<file path="src/rtl/muldiv_pkg.sv">
// Shared encodings for the HI/LO multiply/divide engine: opcodes, FSM states, MIN helper.
package muldiv_pkg;

  typedef enum logic [2:0] {
    OP_MULT  = 3'd0,
    OP_MULTU = 3'd1,
    OP_DIV   = 3'd2,
    OP_DIVU  = 3'd3,
    OP_MADD  = 3'd4,
    OP_MADDU = 3'd5
  } op_e;

  typedef enum logic [1:0] {
    IDLE = 2'd0,
    CALC = 2'd1,
    FIX  = 2'd2
  } state_e;

  // Most negative two's-complement value of a given width, right-aligned in 64 bits.
  function automatic logic [63:0] min_val(input int unsigned width);
    return 64'd1 << (width - 1);
  endfunction

endpackage

</file>
<file path="src/rtl/muldiv_iter_core.sv">
// One-bit-per-cycle datapath: shift-add multiply or restoring divide on magnitudes.
// o_acc/o_sh hold {product hi, product lo} or {remainder, quotient} after WIDTH steps.
module muldiv_iter_core #(
  parameter int WIDTH = 32,
  parameter int CNT_W = $clog2(WIDTH) + 1
) (
  input  logic             Clk,
  input  logic             Clr,
  input  logic             i_load,
  input  logic             i_step,
  input  logic             i_is_div,
  input  logic [WIDTH-1:0] i_x,
  input  logic [WIDTH-1:0] i_y,
  output logic [WIDTH-1:0] o_acc,
  output logic [WIDTH-1:0] o_sh,
  output logic             o_last
);

  localparam logic [CNT_W-1:0] LAST = CNT_W'(WIDTH - 1);

  logic [WIDTH-1:0] r_acc;
  logic [WIDTH-1:0] r_sh;
  logic [WIDTH-1:0] r_opnd;
  logic [CNT_W-1:0] r_cnt;

  logic [WIDTH:0]   w_mul_sum;
  logic [WIDTH:0]   w_div_shift;
  logic [WIDTH:0]   w_div_diff;

  // Remainder stays below the divisor, so WIDTH+1 bits are enough for the trial subtract.
  assign w_mul_sum   = {1'b0, r_acc} + (r_sh[0] ? {1'b0, r_opnd} : '0);
  assign w_div_shift = {r_acc, r_sh[WIDTH-1]};
  assign w_div_diff  = w_div_shift - {1'b0, r_opnd};

  always_ff @(posedge Clk) begin
    if (Clr) begin
      r_acc  <= '0;
      r_sh   <= '0;
      r_opnd <= '0;
      r_cnt  <= '0;
    end else if (i_load) begin
      r_acc  <= '0;
      r_sh   <= i_x;
      r_opnd <= i_y;
      r_cnt  <= '0;
    end else if (i_step) begin
      r_cnt <= r_cnt + CNT_W'(1);
      if (i_is_div) begin
        if (!w_div_diff[WIDTH]) begin
          r_acc <= w_div_diff[WIDTH-1:0];
          r_sh  <= {r_sh[WIDTH-2:0], 1'b1};
        end else begin
          r_acc <= w_div_shift[WIDTH-1:0];
          r_sh  <= {r_sh[WIDTH-2:0], 1'b0};
        end
      end else begin
        r_acc <= w_mul_sum[WIDTH:1];
        r_sh  <= {w_mul_sum[0], r_sh[WIDTH-1:1]};
      end
    end
  end

  assign o_acc  = r_acc;
  assign o_sh   = r_sh;
  assign o_last = (r_cnt == LAST);

endmodule

</file>
<file path="src/rtl/muldiv_hilo_unit.sv">
// Iterative MULT/MULTU/DIV/DIVU engine with architectural HI/LO and MTHI/MTLO writes.
// MULDIV_ACCUM_EN enables MADD/MADDU accumulation into {hi,lo}; otherwise they act as MULT/MULTU.
module muldiv_hilo_unit
  import muldiv_pkg::*;
#(
  parameter int WIDTH = 32
) (
  input  logic             Clk,
  input  logic             Clr,
  input  logic             start,
  input  logic [2:0]       op,
  input  logic [WIDTH-1:0] a,
  input  logic [WIDTH-1:0] b,
  input  logic             hi_wr,
  input  logic             lo_wr,
  input  logic [WIDTH-1:0] wdata,
  output logic             busy,
  output logic             done,
  output logic             div_by_zero,
  output logic [WIDTH-1:0] hi,
  output logic [WIDTH-1:0] lo
);

  localparam int CNT_W = $clog2(WIDTH) + 1;

  state_e           r_state;
  logic [WIDTH-1:0] r_hi;
  logic [WIDTH-1:0] r_lo;
  logic [WIDTH-1:0] r_dividend;
  logic             r_done;
  logic             r_dbz;
  logic             r_is_div;
  logic             r_dz;
  logic             r_rsvd;
  logic             r_neg_p;
  logic             r_neg_r;
`ifdef MULDIV_ACCUM_EN
  logic             r_accum;
`endif

  logic               w_sgn;
  logic               w_div;
  logic               w_a_neg;
  logic               w_b_neg;
  logic [WIDTH-1:0]   w_a_mag;
  logic [WIDTH-1:0]   w_b_mag;
  logic [WIDTH-1:0]   w_acc;
  logic [WIDTH-1:0]   w_sh;
  logic               w_last;
  logic [2*WIDTH-1:0] w_prod;
  logic [2*WIDTH-1:0] w_prod_s;
  logic [2*WIDTH-1:0] w_mul_res;
  logic [WIDTH-1:0]   w_quot;
  logic [WIDTH-1:0]   w_rem;

  assign w_sgn   = (op == OP_MULT) || (op == OP_DIV) || (op == OP_MADD);
  assign w_div   = (op == OP_DIV) || (op == OP_DIVU);
  assign w_a_neg = w_sgn & a[WIDTH-1];
  assign w_b_neg = w_sgn & b[WIDTH-1];
  assign w_a_mag = w_a_neg ? -a : a;
  assign w_b_mag = w_b_neg ? -b : b;

  muldiv_iter_core #(.WIDTH(WIDTH), .CNT_W(CNT_W)) u_core (
    .Clk      (Clk),
    .Clr      (Clr),
    .i_load   ((r_state == IDLE) && start),
    .i_step   (r_state == CALC),
    .i_is_div (r_is_div),
    .i_x      (w_div ? w_a_mag : w_b_mag),
    .i_y      (w_div ? w_b_mag : w_a_mag),
    .o_acc    (w_acc),
    .o_sh     (w_sh),
    .o_last   (w_last)
  );

  // Remainder follows the dividend sign; quotient and product follow sign(a)^sign(b).
  assign w_prod   = {w_acc, w_sh};
  assign w_prod_s = r_neg_p ? -w_prod : w_prod;
  assign w_quot   = r_neg_p ? -w_sh : w_sh;
  assign w_rem    = r_neg_r ? -w_acc : w_acc;
`ifdef MULDIV_ACCUM_EN
  assign w_mul_res = r_accum ? ({r_hi, r_lo} + w_prod_s) : w_prod_s;
`else
  assign w_mul_res = w_prod_s;
`endif

  always_ff @(posedge Clk) begin
    if (Clr) begin
      r_state    <= IDLE;
      r_hi       <= '0;
      r_lo       <= '0;
      r_dividend <= '0;
      r_done     <= 1'b0;
      r_dbz      <= 1'b0;
      r_is_div   <= 1'b0;
      r_dz       <= 1'b0;
      r_rsvd     <= 1'b0;
      r_neg_p    <= 1'b0;
      r_neg_r    <= 1'b0;
`ifdef MULDIV_ACCUM_EN
      r_accum    <= 1'b0;
`endif
    end else begin
      r_done <= 1'b0;
      r_dbz  <= 1'b0;
      case (r_state)
        IDLE: begin
          if (hi_wr) r_hi <= wdata;
          if (lo_wr) r_lo <= wdata;
          if (start) begin
            r_state    <= CALC;
            r_dividend <= a;
            r_is_div   <= w_div;
            r_dz       <= w_div && (b == '0);
            r_rsvd     <= (op[2:1] == 2'b11);
            r_neg_p    <= w_a_neg ^ w_b_neg;
            r_neg_r    <= w_a_neg & w_div;
`ifdef MULDIV_ACCUM_EN
            r_accum    <= (op == OP_MADD) || (op == OP_MADDU);
`endif
          end
        end
        CALC: begin
          if (w_last) r_state <= FIX;
        end
        FIX: begin
          r_state <= IDLE;
          r_done  <= 1'b1;
          if (!r_rsvd) begin
            if (r_is_div && r_dz) begin
              r_hi  <= r_dividend;
              r_lo  <= '1;
              r_dbz <= 1'b1;
            end else if (r_is_div) begin
              r_hi <= w_rem;
              r_lo <= w_quot;
            end else begin
              {r_hi, r_lo} <= w_mul_res;
            end
          end
        end
        default: r_state <= IDLE;
      endcase
    end
  end

  assign busy        = (r_state != IDLE);
  assign done        = r_done;
  assign div_by_zero = r_dbz;
  assign hi          = r_hi;
  assign lo          = r_lo;

endmodule

</file>
<file path="config.mk">
export PLATFORM = ihp-sg13g2
export DESIGN_NAME = muldiv_hilo_unit
export DESIGN_NICKNAME = d
export VERILOG_FILES = /design/src/rtl/muldiv_pkg.sv /design/src/rtl/muldiv_iter_core.sv /design/src/rtl/muldiv_hilo_unit.sv
export SDC_FILE = /design/constraint.sdc
export NUM_CORES = 1
export LEC_CHECK = 0
export BUFFER_PORTS_ARGS = -buffer_cell sg13g2_buf_2
export CAP_MARGIN = 10
export CORE_UTILIZATION = 35
export CTS_BUF_LIST = sg13g2_buf_8
export DETAILED_ROUTE_END_ITERATION = 8
export PLACE_DENSITY = 0.53
export SYNTH_ARGS = -nofsm -noshare
export SYNTH_HDL_FRONTEND = slang
export SYNTH_SLANG_ARGS = --single-unit
</file>
<file path="constraint.sdc">
create_clock -name Clk -period 3.3 [get_ports Clk]
set_input_delay 0.33 -clock Clk [delete_from_list [all_inputs] [get_ports Clk]]
set_output_delay 0.33 -clock Clk [all_outputs]
set_load 0.01 [all_outputs]
</file>
==> results of run 1 <==
timing repair:
action,CTS,global route
resized for setup,2,7
setup buffers,0,25
hold endpoints to repair,0,0
setup endpoints to repair,2,25
pin swaps,0,20
hold buffers,0,0
worst min path at each step:
stage                                        to                         from  depth (start not counted)  slack, ns
floorplan                   r_rsvd$_SDFFE_PP0P_          r_rsvd$_SDFFE_PP0P_                          2       0.28
global placement            lo[18]$_SDFFE_PP0P_          lo[18]$_SDFFE_PP0P_                          2       0.29
detailed placement  r_dividend[30]$_SDFFE_PP0P_  r_dividend[30]$_SDFFE_PP0P_                          2       0.29
CTS                         hi[21]$_SDFFE_PP0P_                    wdata[21]                          3       0.20
global route                hi[21]$_SDFFE_PP0P_                    wdata[21]                          3       0.18
finish               r_dividend[7]$_SDFFE_PP0P_                         a[7]                          3       0.24
cell families after synthesis:
family                    count (synthesis)  synth area share, %
AOI/OAI and AO/OA                       690                 21.0
muxes                                     7                0.395
other                                     1               0.0226
DFF                                     207                 31.5
and+or+nand+nor                        1069                 27.2
xor gates and xnor gates                240                 10.8
buffers and inverters                   419                 9.05
registers in the layout, summed over array words and instances, names as in the netlist, 2 cells and up:
signal	count
hi	32
lo	32
r_dividend	32
u_core.o_acc	32
u_core.o_sh	32
u_core.r_opnd	32
u_core.r_cnt	6
r_state	2
cell type report:
cell class,count,area share (%)
repair buffers,487,10.8
inverters,93,1.41
clock buffers,34,2.23
flip-flops and latches,207,28.2
tie cells,207,4.17
clock inverters,4,0.0705
multi-input cells,2006,53.2
report_power, final:
group / internal (mW) / switching, mW / total (mW)
clock network: 0.764 / 0.709 / 1.48
registers: 3.56 / 0.108 / 3.67
logic: 0.422 / 0.750 / 1.17
worst max-delay path: cells and delay by family, from the launching register on:
kind,cells,cell delay [ns]
AO/OA/AOI/OAI,3,0.34
AND/OR/NAND/NOR,7,1.07
buffers and inverters,17,1.18
flip-flops,1,0.18
XOR/XNOR,1,0.26
per-stage QoR:
stage          instance area (sq um)  hold WS, ns  worst slack [ns]  utilization (%)  instances
5_1_grt                        36000        0.179           -0.0635             39.9       3038
2_1_floorplan                  33700        0.276             0.265                -       2839
3_5_place_dp                   35000        0.294           -0.0610             38.7       2975
4_1_cts                        35800        0.199            0.0805             39.7       3013
6_report                       36000        0.241             0.141             39.9       3038
3_3_place_gp                   35000        0.288            0.0543             38.7       2975
layer usage:
layer	track usage (%)	vias up
Metal5	0.0453	-
Metal4	0.0740	12
Metal3	18.3	550
Metal2	25.3	8949
Metal1	-	9469
cell usage in the layout, fill, tap and decap left out, drive strengths merged:
cell type  netlist  layout
buf            326     521
nand2          406     406
a21oi          335     335
nor2           292     292
o21ai          229     229
tiehi            1     207
dfrbpq         207     207
xnor2          152     152
inv             93      97
xor2            88      88
and2            59      59
a221oi          58      58
nand3           56      56
nand2b          53      53
nor3            51      51
a22oi           42      42
nor2b           33      33
or2             28      28
nand4           27      27
a21o            26      26
nor4            21      21
or3             15      15
or4             11      11
mux2             7       7
and3             7       7
nand3b           6       6
and4             4       4
==> flow_summary.ini, run 1 <==
[setup_path]
reg2regPathDepth = 28
cp_slowest_cell = or4_1
arrival_ns = 3.33
cp_max_fo = 3
rr_endpoint = lo[20]$_SDFFE_PP0P_
endpoint_kind = flip-flop
rrSetupSlack_ns = 0.14
startpoint_type = flip-flop
worstPathRequired_ns = 3.47
cp_common_cell = buf_1
crit_start = u_core.o_sh[3]$_SDFFE_PP0P_
path_class = reg -> reg
worstReg2RegStart = u_core.o_sh[3]$_SDFFE_PP0P_
endpoint = lo[20]$_SDFFE_PP0P_
slowest_delay_ns = 0.26

[cts]
clock_sinks = 207
worstSkewPairLatency_ns = 0.31
cts_buffer_depth = 3
cts_buffers = 32
htree_levels = 2
root_buffer = buf_8
clk_pin_slew_ns = 0.03
tritoncts = built

[yosys]
synth_area_leaders = dfrbpq_1 (32%), a21oi_1 (9.5%), nand2_1 (9.2%), buf_1 (7.2%), xnor2_1 (6.9%)
synth_warnings = 1
yosysMostFrequentCell = nand2_1
seq_area_frac_synth_pct = 31.5
synth_top_area_cell = dfrbpq_1
post-synth-top-area-fraction_pct = 31.5
ys.flop_type = dfrbpq_1
ys_ff_latch = 207
ys_top_cells_by_count = nand2_1 (406), a21oi_1 (335), buf_1 (317)
syn_area_sq_mm = 0.0322
post_synth.cell_area_avg_sq_um = 12.2
synth_cells = 2633
synth.distinct_cells = 32

[drt]
metal2_length_um = 48500
num_vias = 19000
wl_metal3_um = 44500
metal4_length_um = 3380
top_layer = Metal5
ant_nets = 0
via_per_inst = 6.25
drtPass1Iterations = 4
wl_per_cell_um = 31.8
routed_wl_um = 96600
drtIter0Drc = 1073
drc_errors = 0

[finish]
multi_input_area_sq_mm = 0.0191
syn_to_final_growth_pct = 12.0
seq_area_sq_mm = 0.0101
drive_gt1_share_pct = 7.57
num_antenna_cells = 0
fill_cells = 6043
nNetsFinal = 3138

[job]
maxCapViolCount = 0

[power]
p_leak_nw = 3480
power.total_mw = 6.32
power.density_mw_per_mm2 = 175
peakVddDrop_uv = 2780

[sta]
relSlewSlack_pct = 78.4
hold_violations = 0
drv_fanout = 0
rsz0062_at_grt = true
slew_viol_final = 0
post-route-min-period_ns = 3.16
worst_clock_skew_ns = 0.0201
setup_viol = 0
fin_setup_tns_ns = 0
tightest_slew_ns = 0.542
clock.fmax_mhz = 317
finalCritPeriodShare_pct = 95.7

[die]
dieArea_sq_mm = 0.114
core_area_sq_mm = 0.0903
fp.dieW_um = 338
io_pins = 171
die_h_um = 338
num_rows = 79
nWellTaps = 0
initial_core_util_pct = 35.6

[placement]
portBuffers = 170
place_hpwl_um = 81300
gp_congestion = 0.530

[grt]
grt_max_degree = 9
track_usage_pct = 10.8
grt_first_pass_wirelength_um = 140000
grt_pass1_vias = 18800
grt_antenna_before_repair = 0
overflow = 0

[status]
status = finished clean

[min_path]
hold_path_class = in -> reg
(Power assumes the default switching activity.)
==> inputs of run 2 (changes only) <==
--- a/config.mk
+++ b/config.mk
@@ -8,7 +8,7 @@
 export BUFFER_PORTS_ARGS = -buffer_cell sg13g2_buf_2
 export CAP_MARGIN = 10
 export CORE_UTILIZATION = 35
-export CTS_BUF_LIST = sg13g2_buf_8
+export CTS_BUF_LIST = sg13g2_buf_16
 export DETAILED_ROUTE_END_ITERATION = 8
 export PLACE_DENSITY = 0.53
 export SYNTH_ARGS = -nofsm -noshare
==> flow_summary.ini, run 2 (synthesis gave the netlist of run 1 again) <==
[min_path]
holdPathEnd = lo[10]$_SDFFE_PP0P_
hp-start = Clr
hold_depth = 2
hold_path_class = in -> reg

[cts]
htree_levels = 2
cts_buffers = 31
cts_buffer_depth = 3
worstSkewPairLatency_ns = 0.27
clock_sinks = 207
clk_pin_slew_ns = 0.03
ctsHoldBuffers = 0
root_buffer = buf_16
tritoncts = built

[sta]
rsz0062_at_grt = true
tightest_slew_ns = 0.513
fin_setup_tns_ns = 0
hold_violations = 0
worst_clock_skew_ns = 0.00962
finalCritPeriodShare_pct = 95.1
relSlewSlack_pct = 79.5
setup_viol = 0
post-route-min-period_ns = 3.14
hold_ws_ns = 0.270
clock.fmax_mhz = 319
slew_viol_final = 0
drv_fanout = 0

[setup_path]
slowest_delay_ns = 0.25
arrival_ns = 3.27
reg2regPathDepth = 29
path_class = reg -> reg
cp_max_fo = 3
cp.buffers_inverters = 18
worstPathRequired_ns = 3.43
cp_slowest_cell = or4_1
endpoint_kind = flip-flop
cpLargestDelayFamily = buffers and inverters
rrSetupSlack_ns = 0.16
worstReg2RegStart = u_core.o_sh[3]$_SDFFE_PP0P_
startpoint_type = flip-flop
cp_common_cell = buf_1
rr_endpoint = lo[20]$_SDFFE_PP0P_

[power]
p_leak_nw = 3460
power.density_mw_per_mm2 = 194
peakVddDrop_uv = 6370
power.total_mw = 7.13

[drt]
num_vias = 18900
drtPass1Iterations = 5
ant_nets = 0
drc_errors = 0
routed_wl_um = 96800
via_per_inst = 6.24
wl_per_cell_um = 31.9
drtIter0Drc = 1025

[finish]
finalNonFillerCells = 3037
drive_gt1_share_pct = 7.51
num_antenna_cells = 0
nNetsFinal = 3140
syn_to_final_growth_pct = 14.2
fill_cells = 5972
final_core_util_pct = 40.7
final_common_cell = nand2_1
layout_common_cells = nand2_1 (406), a21oi_1 (332), buf_1 (307)

[job]
maxCapViolCount = 0

[die]
fp.dieW_um = 338
dieArea_sq_mm = 0.114
io_pins = 171
core_area_sq_mm = 0.0903
nWellTaps = 0
die_h_um = 338
initial_core_util_pct = 35.6
num_rows = 79

[grt]
overflow = 0
grt_first_pass_wirelength_um = 140000
track_usage_pct = 10.8
grt_antenna_before_repair = 0
grt_max_degree = 9
grt_pass1_vias = 18800

[placement]
place_hpwl_um = 81300
gp_congestion = 0.530
dp.cells = 2975
portBuffers = 170

[status]
status = finished clean
run 2: cell count changes in the layout (fill, tap and decap cells not counted):
cell,previous run,this run
buf_1,306,307
buf_16,0,33
buf_2,178,179
buf_8,36,3
dfrbpq_1,205,206
dfrbpq_2,2,1
inv_1,95,94
inv_2,2,0
run 2: worst max path at each step:
| stage | startpoint | to | slack, ns | depth (start not counted) |
|---|---|---|---|---|
| after floorplan | u_core.o_sh[0]$_SDFFE_PP0P_ | hi[31]$_SDFFE_PP0P_ | 0.26 | 23 |
| after global placement | u_core.o_sh[0]$_SDFFE_PP0P_ | u_core.o_acc[30]$_SDFFE_PP0P_ | 0.05 | 20 |
| after detailed placement | u_core.o_sh[0]$_SDFFE_PP0P_ | u_core.o_acc[30]$_SDFFE_PP0P_ | -0.06 | 20 |
| after CTS | u_core.o_sh[0]$_SDFFE_PP0P_ | u_core.o_acc[30]$_SDFFE_PP0P_ | 0.08 | 20 |
| after global routing | u_core.o_sh[3]$_SDFFE_PP0P_ | lo[20]$_SDFFE_PP0P_ | -0.08 | 29 |
| final | u_core.o_sh[3]$_SDFFE_PP0P_ | lo[20]$_SDFFE_PP0P_ | 0.16 | 29 |
run 2: per-stage QoR:
step	worst slack (ns)	instance area, sq um
after CTS	0.0820	36500
after global routing	-0.0796	36700
final	0.161	36700
after floorplan	0.265	33700
after detailed placement	-0.0610	35000
after global placement	0.0543	35000
run 2: worst register-to-register path, delay by kind of cell, from the launching register on:
| kind | cells | stage delay [ns] |
|---|---|---|
| AO/OA/AOI/OAI | 3 | 0.33 |
| XOR/XNOR | 1 | 0.21 |
| buffers and inverters | 18 | 1.24 |
| flip-flops | 1 | 0.18 |
| AND/OR/NAND/NOR | 7 | 1.05 |
run 2: metal layers:
layer   global-route usage, %  vias up  wire [um]
Metal1                      -     9476          -
Metal2                   25.3     8939      48900
Metal3                   18.0      510      44100
Metal4                 0.0924       19       3250
Metal5                  0.230        -        583
run 2: power breakdown:
part           switching (mW)  internal, mW  total [mW]
clock                   0.812          1.46        2.27
sequential              0.109          3.57        3.68
combinational           0.750         0.424        1.17
run 2: layout make-up:
type,count,area (sq um),area share (%)
multi-input cells,2006,19100,52.1
tie cells,207,1500,4.09
flip-flops and latches,207,10100,27.6
inverters,93,506,1.38
clock inverters,1,5.44,0.0148
repair buffers,490,3940,10.7
clock buffers,33,1500,4.07
run 2: what timing repair did:
item	in CTS	in global routing
resized for setup	2	9
setup buffers	0	28
pin swaps	0	22
endpoints found under the setup margin	2	24
